[config.mk]
export PLATFORM = asap7
export DESIGN_NAME = multi_rate_tick_gen
export DESIGN_NICKNAME = d
export VERILOG_FILES = /design/src/rtl/multi_rate_tick_gen.sv
export SDC_FILE = /design/constraint.sdc
export NUM_CORES = 1
export LEC_CHECK = 0
export BUFFER_PORTS_ARGS = -buffer_cell BUFx2_ASAP7_75t_R
export CAP_MARGIN = 20
export CORE_UTILIZATION = 49
export CORNER = TC
export CTS_CLUSTER_SIZE = 24
export DETAILED_ROUTE_END_ITERATION = 7
export PLACE_DENSITY = 0.65
export SLEW_MARGIN = 20
export SYNTH_ARGS = -nofsm -noshare
export SYNTH_HDL_FRONTEND = slang
export SYNTH_SLANG_ARGS = --single-unit
[constraint.sdc]
# times in ps, capacitances in fF
create_clock -name local_clk -period 540 [get_ports local_clk]
set_input_delay 27 -clock local_clk [delete_from_list [all_inputs] [get_ports local_clk]]
set_output_delay 27 -clock local_clk [all_outputs]
set_load 10 [all_outputs]
[src/rtl/multi_rate_tick_gen.sv]
// multi_rate_tick_gen: phase-accumulator rate ticks, sideband tick and generation-switch reset sequencing
module multi_rate_tick_gen #(
    parameter int NUM_CH = 4,
    parameter int ACC_W = 32,
    parameter int SB_DIV = 80000,
    parameter int RST_HOLD = 3,
    parameter logic [ACC_W-1:0] INC_LANE_G2 = ACC_W'(1) << (ACC_W - 3),
    parameter logic [ACC_W-1:0] INC_LANE_G3 = ACC_W'(1) << (ACC_W - 2),
    parameter logic [ACC_W-1:0] INC_LANE_G4 = ACC_W'(1) << (ACC_W - 1),
    parameter logic [ACC_W-1:0] INC_FSM_G2 = ACC_W'((64'd9697 << ACC_W) / 64'd80000),
    parameter logic [ACC_W-1:0] INC_FSM_G3 = ACC_W'((64'd19394 << ACC_W) / 64'd80000),
    parameter logic [ACC_W-1:0] INC_FSM_G4 = ACC_W'((64'd40000 << ACC_W) / 64'd80000)
) (
    input  logic                      local_clk,
    input  logic                      rst,
    input  logic                      en,
    input  logic [1:0]                gen_sel,
    input  logic                      cfg_wr,
    input  logic [$clog2(NUM_CH)-1:0] cfg_idx,
    input  logic [ACC_W-1:0]          cfg_inc,
    output logic [NUM_CH-1:0]         tick_o,
    output logic                      sb_tick,
    output logic                      rst_n_o,
    output logic                      ready
);
    localparam int IDX_W = $clog2(NUM_CH);
    localparam int SB_W = $clog2(SB_DIV);
    localparam int HOLD_W = $clog2(RST_HOLD + 1);
    typedef enum logic {HOLD, RUN} state_t;
    state_t state, state_nx;
    logic [1:0] gen_q, gen_eff;
    logic gen_chg;
    logic [HOLD_W-1:0] hold_cnt, hold_nx;
    logic [SB_W-1:0] sb_cnt;
    logic [ACC_W-1:0] lane_pre, fsm_pre;
    assign gen_eff = (gen_sel == 2'd3) ? 2'd0 : gen_sel;
    assign gen_chg = (gen_sel != gen_q) && (gen_sel != 2'd3);
    assign lane_pre = (gen_eff == 2'd2) ? INC_LANE_G4 : (gen_eff == 2'd1) ? INC_LANE_G3 : INC_LANE_G2;
    assign fsm_pre = (gen_eff == 2'd2) ? INC_FSM_G4 : (gen_eff == 2'd1) ? INC_FSM_G3 : INC_FSM_G2;
    for (genvar c = 0; c < NUM_CH; c++) begin : g_ch
        logic [ACC_W-1:0] inc, acc;
        logic [ACC_W:0] sum;
        logic tick, wr;
        assign sum = {1'b0, acc} + {1'b0, inc};
        assign wr = cfg_wr && (cfg_idx == IDX_W'(c));
        assign tick_o[c] = tick;
        // generation presets beat a config write; carry out of the accumulator is the tick
        always_ff @(posedge local_clk) begin
            if (rst) begin
                inc <= (c == 0) ? lane_pre : (c == 1) ? fsm_pre : '0;
                acc <= '0;
                tick <= 1'b0;
            end else if (gen_chg && c < 2) begin
                inc <= (c == 0) ? lane_pre : fsm_pre;
                acc <= '0;
                tick <= 1'b0;
            end else if (wr) begin
                inc <= cfg_inc;
                acc <= '0;
                tick <= 1'b0;
            end else if (en) begin
                acc <= sum[ACC_W-1:0];
                tick <= sum[ACC_W];
            end else begin
                tick <= 1'b0;
            end
        end
    end
    // sideband divider, pulses on the wrap edge and freezes while disabled
    always_ff @(posedge local_clk) begin
        if (rst) begin
            sb_cnt <= '0;
            sb_tick <= 1'b0;
        end else if (en) begin
            sb_tick <= (sb_cnt == SB_W'(SB_DIV - 1));
            sb_cnt <= (sb_cnt == SB_W'(SB_DIV - 1)) ? '0 : sb_cnt + 1'b1;
        end else begin
            sb_tick <= 1'b0;
        end
    end
    // next state: a generation change restarts the hold, sideband ticks count it down
    always_comb begin
        state_nx = state;
        hold_nx = hold_cnt;
        if (gen_chg) begin
            state_nx = HOLD;
            hold_nx = '0;
        end else if (state == HOLD && en && sb_tick) begin
            hold_nx = hold_cnt + 1'b1;
            state_nx = (hold_cnt == HOLD_W'(RST_HOLD - 1)) ? RUN : HOLD;
        end
    end
    // state register with registered downstream reset and ready
    always_ff @(posedge local_clk) begin
        if (rst) begin
            state <= HOLD;
            hold_cnt <= '0;
            rst_n_o <= 1'b0;
            ready <= 1'b0;
            gen_q <= gen_sel;
        end else begin
            state <= state_nx;
            hold_cnt <= hold_nx;
            rst_n_o <= (state_nx == RUN);
            ready <= (state_nx == RUN);
            gen_q <= gen_sel;
        end
    end
endmodule

# ---- Yosys cells after proc, flatten, opt, wreduce, memory -nomap -nowiden
# Index checks and enable logic that the tools add are counted.
dict set report totals {
  romBits 0
  out_inout_bits 7
  regBits 283
  ram_bits 0
  latchBits 0
  input_bits 40
  elab_cells 68
  n_memories 0
}
dict set report op_classes {
  n_mul 0
  order_cmp 0
  n_shift 0
  reduce_logical 20
  n_mux 13
  eq_ne 10
  div 0
  n_addsub 6
  bitwise_logic 2
}
# operator count
set op_table {}
lappend op_table {{$mux 32} 8}
lappend op_table {{$add 32x32->33} 4}
lappend op_table {{$mux 31} 1}
lappend op_table {{$mux 30} 1}
lappend op_table {{$add 17x1->17 const B} 1}
lappend op_table {{$eq 17x17->1 const B} 1}
lappend op_table {{$mux 17} 1}
lappend op_table {{$reduce_or 3->1} 4}
lappend op_table {{$eq 2x2->1 const B} 5}
lappend op_table {{$reduce_or 2->1} 4}
lappend op_table {{$reduce_or 4->1} 2}
lappend op_table {{$logic_and 1x1->1} 7}
lappend op_table {{$reduce_bool 3->1} 2}
lappend op_table {{$eq 2x1->1 const B} 2}
lappend op_table {{$add 2x1->2 const B} 1}
lappend op_table {{$logic_not 2->1} 1}
lappend op_table {{$mux 2} 1}
lappend op_table {{$ne 2x2->1} 1}
lappend op_table {{$ne 2x2->1 const B} 1}
lappend op_table {{$not 1->1} 2}
lappend op_table {{$mux 1} 1}

# ---- Longest topological paths before layout
# Gate-level depths: netlist (run 1).
dict set report depth {
  ltp_word 7
  ltp_mapped 11
  ltp_nobuf 11
}

# ---- Least setup slack after synthesis (run 1)
# No wires, ideal clock.
dict set report synth_timing {
  path_kind {register to register}
  from {register g_ch[0].inc[0]}
  to {register g_ch[0].acc[26]}
  arrival_ps 374.5
  path_buffers 0
  stages_incl_launch_ff 12
  period_less_slack_ps 392.5
  slack_ps 147.5
  setup_ps 17.9
  t_required_ps 522.1
  cell_sequence {DFFHQNx1 > NOR2x1 > FAx1 > MAJx2 > OA221x2 > OR4x1 > AO31x2 > AND2x2 > OA21x2 > XOR2x2 > AND3x1 > OA21x2}
}
dict set report synth_between {
  elab_chain_cells 1
}
# item line_no
set synth_lines {}
lappend synth_lines {{from (decl)} 41} ;# logic [ACC_W-1:0] inc, acc;
lappend synth_lines {{from (signal assigned)} 50} ;# inc <= (c == 0) ? lane_pre : (c == 1) ? fsm_pre : '0;
lappend synth_lines {{from (signal assigned)} 54} ;# inc <= (c == 0) ? lane_pre : fsm_pre;
lappend synth_lines {{from (signal assigned)} 58} ;# inc <= cfg_inc;
lappend synth_lines {{$add 32x32->33} 44} ;# assign sum = {1'b0, acc} + {1'b0, inc};
lappend synth_lines {{to (signal assigned)} 62} ;# acc <= sum[ACC_W-1:0];
lappend synth_lines {{to (decl)} 41}
# Every way passes these cells.
# A chain may end at the register's enable or synchronous reset.

# ---- Worst setup path after layout (run 1)
# Ends and elaborated chain as after synthesis.

==> impl_metrics.py, run 1 <==
metrics = {
    "setup_path": {
        "crit_path_end_kind": "register",
        "critPathArrivalTime_ps": 486,
        "worstSetupPathType": "register to register",
        "critPathMaxFanout": 5,
        "required_ps": 617,
        "startpoint_type": "register",
    },
    "detailed_routing": {
        "wire_per_inst_um": 2.59,
        "wl_m3_um": 3310,
        "num_vias": 21300,
        "vias_per_cell": 8.28,
        "topRoutingLayerUsed": "M5",
        "route.m4.wl_um": 544,
        "drtAntennaViolNets": 0,
        "drt-initial-drc-count": 430,
        "routed_wl_um": 6650,
        "first_pass_iters": 4,
        "wl_m2_um": 2650,
        "drc": 0,
    },
    "die": {
        "placementRows": 91,
        "die_area_um2": 723,
        "start_util_pct": 49.7,
        "coreArea_um2": 610,
        "die_width_um": 26.9,
        "die_y_um": 26.9,
        "ioPinCount": 47,
    },
    "synthesis": {
        "async_flop_share_pct": 0,
        "synth.yosys.warnings": 1,
        "synth.area.top_cells": "DFFHQNx1 (27%), XOR2x2 (8.0%), NAND2x1 (6.1%)",
        "syn_area_per_cell_um2": 0.128,
        "ys_types": 43,
        "synthCells": 2373,
        "synth-main-ff-cell": "DFFHQNx1",
        "synth_top_area_share_pct": 27.2,
        "synth_top_cell_by_area": "DFFHQNx1",
        "ys_seq_elements": 283,
        "yosysSeqAreaShare_pct": 27.2,
        "syn-num-nets": 2417,
        "netlist_area_um2": 304,
    },
    "clock_tree": {
        "cts_setup_buffers": 0,
        "clock_path_buffers": 3,
        "ctsRootBufferMaster": "BUFx8",
        "cts_tree": "built",
        "cts_made_buffers": 19,
        "clkLatencyLatePin_ps": 92,
        "path_clk_slew_ps": 17,
        "h-tree-depth": 1,
        "clkSinkCount": 283,
    },
    "place": {
        "pre_cts_slack_ps": 129,
        "hpwl_um": 4600,
        "gp_congestion": 0.566,
        "port_buffers": 46,
    },
    "pwr": {
        "leakagePower_nw": 308,
        "ir_drop_mv": 2.12,
        "powerDensity_nw_per_um2": 4700,
    },
    "timing": {
        "worstMarginPinSlew_ps": 243,
        "slew-limit-headroom_pct": 24.2,
        "hold_viol": 0,
        "setup_viol": 0,
        "fin_crit_ps": 408,
        "rsz0062_at_grt": "no",
        "fmax_mhz": 2450,
        "post-route-period-util_pct": 75.6,
        "fin_worst_skew_ps": 9.00,
        "drv_slew": 0,
        "layout_setup_ws_ps": 132,
        "finalSetupTns_ps": 0,
    },
    "flow_run": {
        "drv_cap": 0,
    },
    "cells_and_area": {
        "syn_to_final_growth_pct": 4.08,
        "final_cell_mix": "DFFHQNx1 (283), NAND2x1 (212), OA21x2 (153), XOR2x2 (152), AND3x1 (150)",
        "diodes": 0,
        "nFillCells": 3150,
        "layout-drive-gt1-share_pct": 45.5,
        "layout.nets": 2421,
        "final_common_cell": "DFFHQNx1",
    },
    "run_status": {
        "outcome": "complete, no violations",
    },
    "grt": {
        "grt_pass1_wl_um": 10200,
        "track_usage_pct": 10.8,
        "grt_pass1_vias": 19300,
        "overflow": 0,
        "grt_max_degree": 72,
    },
    "hold_path": {
        "hp-class": "input pin to register",
    },
}
## where the power goes
part	switching (mW)	leakage, nW	internal (mW)	total, mW
Sequential	0.0481	62.7	0.658	0.706
Combinational	0.135	234	0.135	0.271
Clock	0.241	11.2	0.267	0.508
Total	0.424	308	1.06	1.48
## sequential cells by signal (all words and copies together), names as in the netlist
signal,flops
g_ch.acc,128
g_ch.inc,128
g_ch.tick,4
gen_q,2
hold_cnt,2
sb_cnt,17
sb_tick,1
state,1
## metal layers
metal / vias up / track usage [%]
M1: 8295 / -
M4: 94 / 1.97
M3: 872 / 22.5
M7: - / 0
M6: 0 / 0
M2: 12000 / 25.6
M5: 0 / 1.92
## kinds of logic (layout without fill, tap and decap cells)
group | after synthesis | after routing | share of synthesized area (%)
DFF | 283 | 283 | 27.2
AOI/OAI and AO/OA | 673 | 673 | 26.0
adders and majority gates | 94 | 94 | 4.16
and+or+nand+nor | 819 | 819 | 24.3
xor gates and xnor gates | 246 | 246 | 13.0
buffers and inverters | 258 | 272 | 5.32
## through the flow
step,util (%),hold slack (ps),area (um^2),std cells,power (mW)
2_1_floorplan,-,16.4,304,2373,0.952
3_3_place_gp,49.4,39.3,302,2451,0.980
3_5_place_dp,49.4,39.2,302,2451,0.982
4_1_cts,51.6,0.0560,315,2564,1.49
5_1_grt,51.8,0.191,316,2569,1.52
6_report,51.8,2.27,316,2569,1.48
## final cells by class
| cell class | count | area [um^2] | area share [%] |
|---|---|---|---|
| Multi-Input combinational cell | 1832 | 205 | 64.9 |
| Timing Repair Buffer | 144 | 11.4 | 3.61 |
| Clock inverter | 6 | 0.816 | 0.258 |
| Clock buffer | 25 | 6.72 | 2.13 |
| Inverter | 97 | 4.29 | 1.36 |
| Sequential cell | 283 | 82.5 | 26.1 |
| Tap cell | 182 | 5.31 | 1.68 |
## cells in the mapped netlist (66+ instances only)
cell,n
DFFHQNx1,283
NAND2x1,212
BUFx2,157
OA21x2,153
XOR2x2,152
AND3x1,150
AND2x2,135
OA211x2,131
AO21x1,110
OR2x2,105
INVx1,96
XNOR2x2,92
MAJx2,90
AOI21x1,86
OAI21x1,84
OR3x1,66
## critical path, cell delays in order (launching register included)
cell and delay [ps]:
DFFHQNx1 69, NOR2x1 22, FAx1 29, MAJx2 37, OA221x2 35, OR4x1 45, AO31x2 27, AND2x2 23
OA21x2 25, XOR2x2 35, AND3x1 25, OA21x2 22
## final timing paths
path         depth (start not counted)                           end  slack (ps)                          from
max                                 11  g_ch[0].acc[26]$_SDFFE_PP0P_         132  g_ch[0].inc[0]$_SDFFCE_PP0P_
min                                  3  g_ch[3].inc[14]$_SDFFE_PP0P_           2                   cfg_inc[14]
max reg2reg                         11  g_ch[0].acc[26]$_SDFFE_PP0P_         132  g_ch[0].inc[0]$_SDFFCE_PP0P_
min reg2reg                          2        sb_cnt[2]$_SDFFE_PP0P_          67        sb_cnt[2]$_SDFFE_PP0P_
## timing repair
action                                  4_1_cts  5_1_grt
gates resized for setup                       0        0
hold endpoints to repair                    146        4
endpoints found under the setup margin        0        0
hold buffers                                 82        3
(Power assumes the default switching activity.)
==> run 2, diff against run 1 <==
--- a/config.mk
+++ b/config.mk
@@ -5,13 +5,14 @@
 export SDC_FILE = /design/constraint.sdc
 export NUM_CORES = 1
 export LEC_CHECK = 0
+export ABC_AREA = 1
 export BUFFER_PORTS_ARGS = -buffer_cell BUFx2_ASAP7_75t_R
 export CAP_MARGIN = 20
 export CORE_UTILIZATION = 49
 export CORNER = TC
 export CTS_CLUSTER_SIZE = 24
 export DETAILED_ROUTE_END_ITERATION = 7
-export PLACE_DENSITY = 0.65
+export PLACE_DENSITY = 0.68
 export SLEW_MARGIN = 20
 export SYNTH_ARGS = -nofsm -noshare
 export SYNTH_HDL_FRONTEND = slang
==> constraint.sdc (replaced) <==
# times in ps, capacitances in fF
create_clock -name local_clk -period 335 [get_ports local_clk]
set_input_delay 16.75 -clock local_clk [delete_from_list [all_inputs] [get_ports local_clk]]
set_output_delay 16.75 -clock local_clk [all_outputs]
set_load 10 [all_outputs]
==> impl_metrics.py, run 2 <==
metrics = {
    "synthesis": {
        "synthAdderAreaFrac_pct": 0.333,
        "netlist_area_um2": 324,
        "yosysSeqAreaShare_pct": 25.5,
        "synth.cells.most_frequent": "AOI21x1 (405), NOR2x1 (342), NAND2x1 (323)",
        "synth_top_cell_by_area": "DFFHQNx1",
        "synth.yosys.warnings": 1,
        "syn-num-nets": 2782,
        "async_flop_share_pct": 0,
        "synth.area.top_cells": "DFFHQNx1 (25%), AOI21x1 (15%), OAI21x1 (9.2%)",
        "synthSimpleGateAreaFrac_pct": 24.9,
        "synth.most_common_cell": "AOI21x1",
        "synth-main-ff-cell": "DFFHQNx1",
        "synth-compound-area-share_pct": 33.2,
        "ys_seq_elements": 283,
        "ys_types": 35,
        "syn_area_per_cell_um2": 0.118,
        "synth_top_area_share_pct": 25.5,
        "synthXorXnorAreaFrac_pct": 9.94,
        "synth_comb_area_leader": "compound AO/OA/AOI/OAI gates",
        "synthCells": 2738,
    },
    "flow_run": {
        "drv_cap": 0,
    },
    "detailed_routing": {
        "vias_per_cell": 7.53,
        "wire_per_inst_um": 2.41,
        "num_vias": 23600,
        "first_pass_iters": 4,
        "routed_wl_um": 7550,
        "drc": 0,
        "drt-initial-drc-count": 321,
        "drtAntennaViolNets": 0,
    },
    "setup_path": {
        "reg2reg_from": "gen_q[0]$_DFF_P_",
        "crit_path_end_kind": "register",
        "reg2reg_slack_ps": 16,
        "worstSetupPathType": "register to register",
        "required_ps": 414,
        "startpoint_type": "register",
        "critPathMaxFanout": 41,
        "timing.rr.end": "g_ch[1].inc[18]$_DFFE_PP_",
        "critPathArrivalTime_ps": 398,
        "rr_worst_depth": 10,
    },
    "cells_and_area": {
        "multi_input_area_um2": 222,
        "layout-drive-gt1-share_pct": 23.5,
        "final_common_cell": "AOI21x1",
        "seq_area_um2": 82.5,
        "layout.nets": 2931,
        "syn_to_final_growth_pct": 7.92,
        "diodes": 0,
        "final_cell_mix": "AOI21x1 (405), NOR2x1 (342), NAND2x1 (323), DFFHQNx1 (283), INVx1 (275)",
        "nFillCells": 3468,
        "reg_top3": "g_ch.acc (128), g_ch.inc (128), sb_cnt (17)",
    },
    "grt": {
        "track_usage_pct": 11.7,
        "overflow": 0,
        "grt_pass1_vias": 21900,
        "grt_max_degree": 47,
        "grt_pass1_wl_um": 11600,
    },
    "pwr": {
        "ir_drop_mv": 5.44,
        "leakagePower_nw": 307,
        "p_switching_mw": 0.849,
        "power_frac_seq_pct": 43.6,
        "clkPwrFrac_pct": 31.5,
        "powerDensity_nw_per_um2": 7540,
        "swShare_pct": 32.2,
        "p_int_mw": 1.79,
        "p_comb_share_pct": 24.9,
    },
    "die": {
        "die_area_um2": 769,
        "coreArea_um2": 651,
        "start_util_pct": 49.8,
        "die_y_um": 27.7,
        "ioPinCount": 47,
        "die_width_um": 27.7,
        "placementRows": 94,
    },
    "hold_path": {
        "hp-class": "input pin to register",
        "whs_endpoint": "g_ch[0].inc[11]$_SDFFCE_PP0P_",
        "min_from": "cfg_inc[11]",
        "hold_depth": 5,
    },
    "clock_tree": {
        "cts_made_buffers": 18,
        "clkLatencyLatePin_ps": 94,
        "h-tree-depth": 1,
        "post_cts_resized": 0,
        "clkSinkCount": 283,
        "ctsRootBufferMaster": "BUFx8",
        "cts_tree": "built",
        "clock_path_buffers": 3,
        "path_clk_slew_ps": 17,
    },
    "timing": {
        "fin_worst_skew_ps": 11.7,
        "hold_viol": 0,
        "rsz0062_at_grt": "no",
        "layout_setup_ws_ps": 15.9,
        "drv_slew": 0,
        "fmax_mhz": 3130,
        "slew-limit-headroom_pct": 45.1,
        "worstMarginPinSlew_ps": 176,
        "fin_crit_ps": 319,
        "finalSetupTns_ps": 0,
        "setup_viol": 0,
        "post-route-period-util_pct": 95.2,
    },
    "place": {
        "hpwl_um": 5870,
        "pre_cts_slack_ps": 17.2,
        "gp_congestion": 0.606,
        "port_buffers": 46,
    },
    "run_status": {
        "outcome": "complete, no violations",
    },
}
[run 2: power groups by stage]
stage | registers, mW | logic (mW) | clock network, mW
after CTS | 1.15 | 0.654 | 0.836
after global routing | 1.15 | 0.685 | 0.863
after floorplan | 1.18 | 0.541 | 0
after global placement | 1.18 | 0.626 | 0
final | 1.15 | 0.657 | 0.830
after detailed placement | 1.18 | 0.632 | 0
[run 2: per-stage QoR]
step,hold slack [ps],cell area (um^2),instances,power [mW],utilization [%]
2_1_floorplan,6.14,324,2738,1.72,-
3_5_place_dp,29.6,335,3002,1.82,51.4
5_1_grt,0.327,350,3135,2.70,53.8
3_3_place_gp,29.5,335,3002,1.81,51.4
4_1_cts,0.398,350,3134,2.64,53.7
6_report,4.30,350,3135,2.64,53.8
[run 2: per-layer routing]
| metal | wire, um | GRT usage, % | vias up |
|---|---|---|---|
| M2 | 2960 | 28.5 | 13200 |
| M6 | 0 | 0 | 0 |
| M1 | - | - | 9276 |
| M5 | 93 | 1.08 | 0 |
| M7 | 0 | 0 | - |
| M3 | 3820 | 25.0 | 1092 |
| M4 | 676 | 1.68 | 71 |
[run 2: how the worst max path moves through the flow]
stage	cells past startpoint	slack, ps	startpoint	end
2_1_floorplan	12	21	g_ch[3].inc[0]$_SDFFE_PP0P_	g_ch[3].acc[20]$_SDFFE_PP0P_
3_3_place_gp	10	24	g_ch[2].acc[1]$_SDFFE_PP0P_	g_ch[2].acc[30]$_SDFFE_PP0P_
3_5_place_dp	10	17	g_ch[2].acc[1]$_SDFFE_PP0P_	g_ch[2].acc[30]$_SDFFE_PP0P_
4_1_cts	10	12	g_ch[2].acc[1]$_SDFFE_PP0P_	g_ch[2].acc[30]$_SDFFE_PP0P_
5_1_grt	10	3	g_ch[2].acc[1]$_SDFFE_PP0P_	g_ch[2].acc[30]$_SDFFE_PP0P_
6_report	10	16	gen_q[0]$_DFF_P_	g_ch[1].inc[18]$_DFFE_PP_
[run 2: critical path: stages (launching register included)]
cell	delay (ps)
DFFHQNx1	50
INVx1	17
OA21x2	26
OAI22x1	20
NOR2x2	28
NAND2x2	16
BUFx6f	37
NAND2x2	44
AO21x1	25
BUFx2	18
AND2x2	18
[run 2: layout make-up]
class / count / area share [%]
tap: 236 / 1.97
inverter: 283 / 3.58
timing repair buffer: 227 / 5.28
clock buffer: 23 / 1.89
clock inverter: 9 / 0.363
multi-input combinational: 2074 / 63.3
sequential: 283 / 23.6
[run 2: cells by family (layout without fill, tap and decap cells)]
family                   Yosys count  count (layout)
AO/OA/AOI/OAI                    975             975
AND/OR/NAND/NOR                  892             892
buffers and inverters            381             542
flip-flops                       283             283
XOR/XNOR                         201             201
adder cells (fa/ha/maj)            6               6
[run 2: timing repair]
item                                   in CTS  in global routing
setup buffers                               0                  0
endpoints found under the hold margin     147                  1
setup endpoints to repair                   0                  2
hold buffers                              100                  1
==> run 3, diff against run 2 <==
--- a/config.mk
+++ b/config.mk
@@ -12,7 +12,7 @@
 export CORNER = TC
 export CTS_CLUSTER_SIZE = 24
 export DETAILED_ROUTE_END_ITERATION = 7
-export PLACE_DENSITY = 0.68
+export PLACE_DENSITY_LB_ADDON = 0.08
 export SLEW_MARGIN = 20
 export SYNTH_ARGS = -nofsm -noshare
 export SYNTH_HDL_FRONTEND = slang
==> impl_metrics.py, run 3 (synthesis gave the netlist of run 2 again) <==
metrics = {
    "pwr": {
        "clkPwrFrac_pct": 32.5,
        "leakagePower_nw": 310,
        "p_switching_mw": 0.841,
        "swShare_pct": 31.3,
        "power_mw": 2.69,
        "power_frac_seq_pct": 42.8,
        "p_int_mw": 1.85,
        "powerDensity_nw_per_um2": 7660,
        "p_comb_share_pct": 24.6,
        "ir_drop_mv": 3.57,
    },
    "detailed_routing": {
        "drc": 0,
        "wl_m2_um": 3090,
        "drtAntennaViolNets": 0,
        "wl_m3_um": 3970,
        "route.m4.wl_um": 485,
        "routed_wl_um": 7670,
        "num_vias": 23400,
        "first_pass_iters": 4,
        "drt-initial-drc-count": 189,
        "vias_per_cell": 7.47,
        "wire_per_inst_um": 2.44,
    },
    "clock_tree": {
        "ctsRootBufferMaster": "BUFx8",
        "clock_path_buffers": 3,
        "post_cts_resized": 0,
        "h-tree-depth": 1,
        "path_clk_slew_ps": 17,
        "clkSinkCount": 283,
        "cts_made_buffers": 19,
        "cts_tree": "built",
        "cts_hold_buffers": 95,
        "cts_setup_buffers": 0,
        "clkLatencyLatePin_ps": 89,
    },
    "setup_path": {
        "worstSetupPathType": "register to register",
        "critPathArrivalTime_ps": 397,
        "crit_path_end_kind": "register",
        "critPathMaxFanout": 41,
        "startpoint_type": "register",
        "required_ps": 408,
    },
    "grt": {
        "grt_pass1_wl_um": 11700,
        "grt_max_degree": 74,
        "overflow": 0,
        "track_usage_pct": 11.9,
        "grt_pass1_vias": 21600,
    },
    "die": {
        "die_width_um": 27.7,
        "placementRows": 94,
        "ioPinCount": 47,
        "die_area_um2": 769,
        "die_y_um": 27.7,
        "coreArea_um2": 651,
        "start_util_pct": 49.8,
    },
    "cells_and_area": {
        "final_cell_mix": "AOI21x1 (405), NOR2x1 (342), NAND2x1 (323), DFFHQNx1 (283), INVx1 (275)",
        "layout.nets": 2937,
        "diodes": 0,
        "final_common_cell": "AOI21x1",
        "syn_to_final_growth_pct": 8.22,
        "layout-drive-gt1-share_pct": 23.6,
        "reg_top3": "g_ch.acc (128), g_ch.inc (128), sb_cnt (17)",
        "design_area_um2": 351,
    },
    "place": {
        "port_buffers": 46,
        "gp_congestion": 0.598,
        "place_area_um2": 335,
        "hpwl_um": 6080,
        "pre_cts_slack_ps": 17.5,
    },
    "flow_run": {
        "drv_cap": 0,
    },
    "timing": {
        "slew-limit-headroom_pct": 58.5,
        "finalSetupTns_ps": 0,
        "fin_crit_ps": 324,
        "worstMarginPinSlew_ps": 133,
        "hold_viol": 0,
        "hold-worst-slack_ps": 4.03,
        "fmax_mhz": 3080,
        "layout_setup_ws_ps": 10.8,
        "fin_worst_skew_ps": 8.03,
        "rsz0062_at_grt": "no",
        "drv_slew": 0,
        "setup_viol": 0,
        "post-route-period-util_pct": 96.8,
    },
    "hold_path": {
        "hp-class": "input pin to register",
    },
    "run_status": {
        "outcome": "complete, no violations",
    },
}
run 3: worst max-delay path, stage by stage, from the launching register on:
cell and delay [ps]:
DFFHQNx1 48, INVx1 16, OA21x2 25, OAI22x1 18, NOR2x2 35, NAND2x2 18, BUFx6f 38, NAND2x2 42
AO21x1 25, BUFx2 18, AND2x2 18
run 3: final cells by class:
class	instances	area (um^2)
Clock buffer	26	7.52
Clock inverter	5	0.496
Fill cell	3670	300
Inverter	283	12.5
Multi-Input combinational cell	2074	222
Sequential cell	283	82.5
Tap cell	236	6.88
Timing Repair Buffer	232	19.3
run 3: power by group through the flow:
stage | Clock, mW | Combinational (mW) | Sequential [mW]
floorplan | 0 | 0.541 | 1.18
global placement | 0 | 0.636 | 1.18
detailed placement | 0 | 0.638 | 1.18
CTS | 0.884 | 0.660 | 1.15
global route | 0.913 | 0.691 | 1.15
finish | 0.874 | 0.662 | 1.15
run 3: routing by layer:
metal	share of wire, %	GRT usage, %	vias to the layer above
M1	-	-	9286
M2	40	28.7	13200
M3	52	25.9	911
M4	6.3	1.42	71
M5	1.6	1.38	0
M6	0	0	0
M7	0	0	-
run 3: worst paths after layout:
kind | endpoint | start | depth (start not counted) | slack, ps
max reg2reg | g_ch[1].inc[27]$_DFFE_PP_ | gen_q[0]$_DFF_P_ | 10 | 11
min | g_ch[2].inc[16]$_SDFFE_PP0P_ | cfg_inc[16] | 4 | 4
min reg2reg | g_ch[1].inc[3]$_DFFE_PP_ | g_ch[1].inc[3]$_DFFE_PP_ | 1 | 58
max | g_ch[1].inc[27]$_DFFE_PP_ | gen_q[0]$_DFF_P_ | 10 | 11
run 3: per-stage QoR:
step                      util, %  cells
after floorplan                 -   2738
after global placement       51.5   3010
after global routing         53.9   3139
final                        53.9   3139
after CTS                    53.8   3136
after detailed placement     51.5   3010
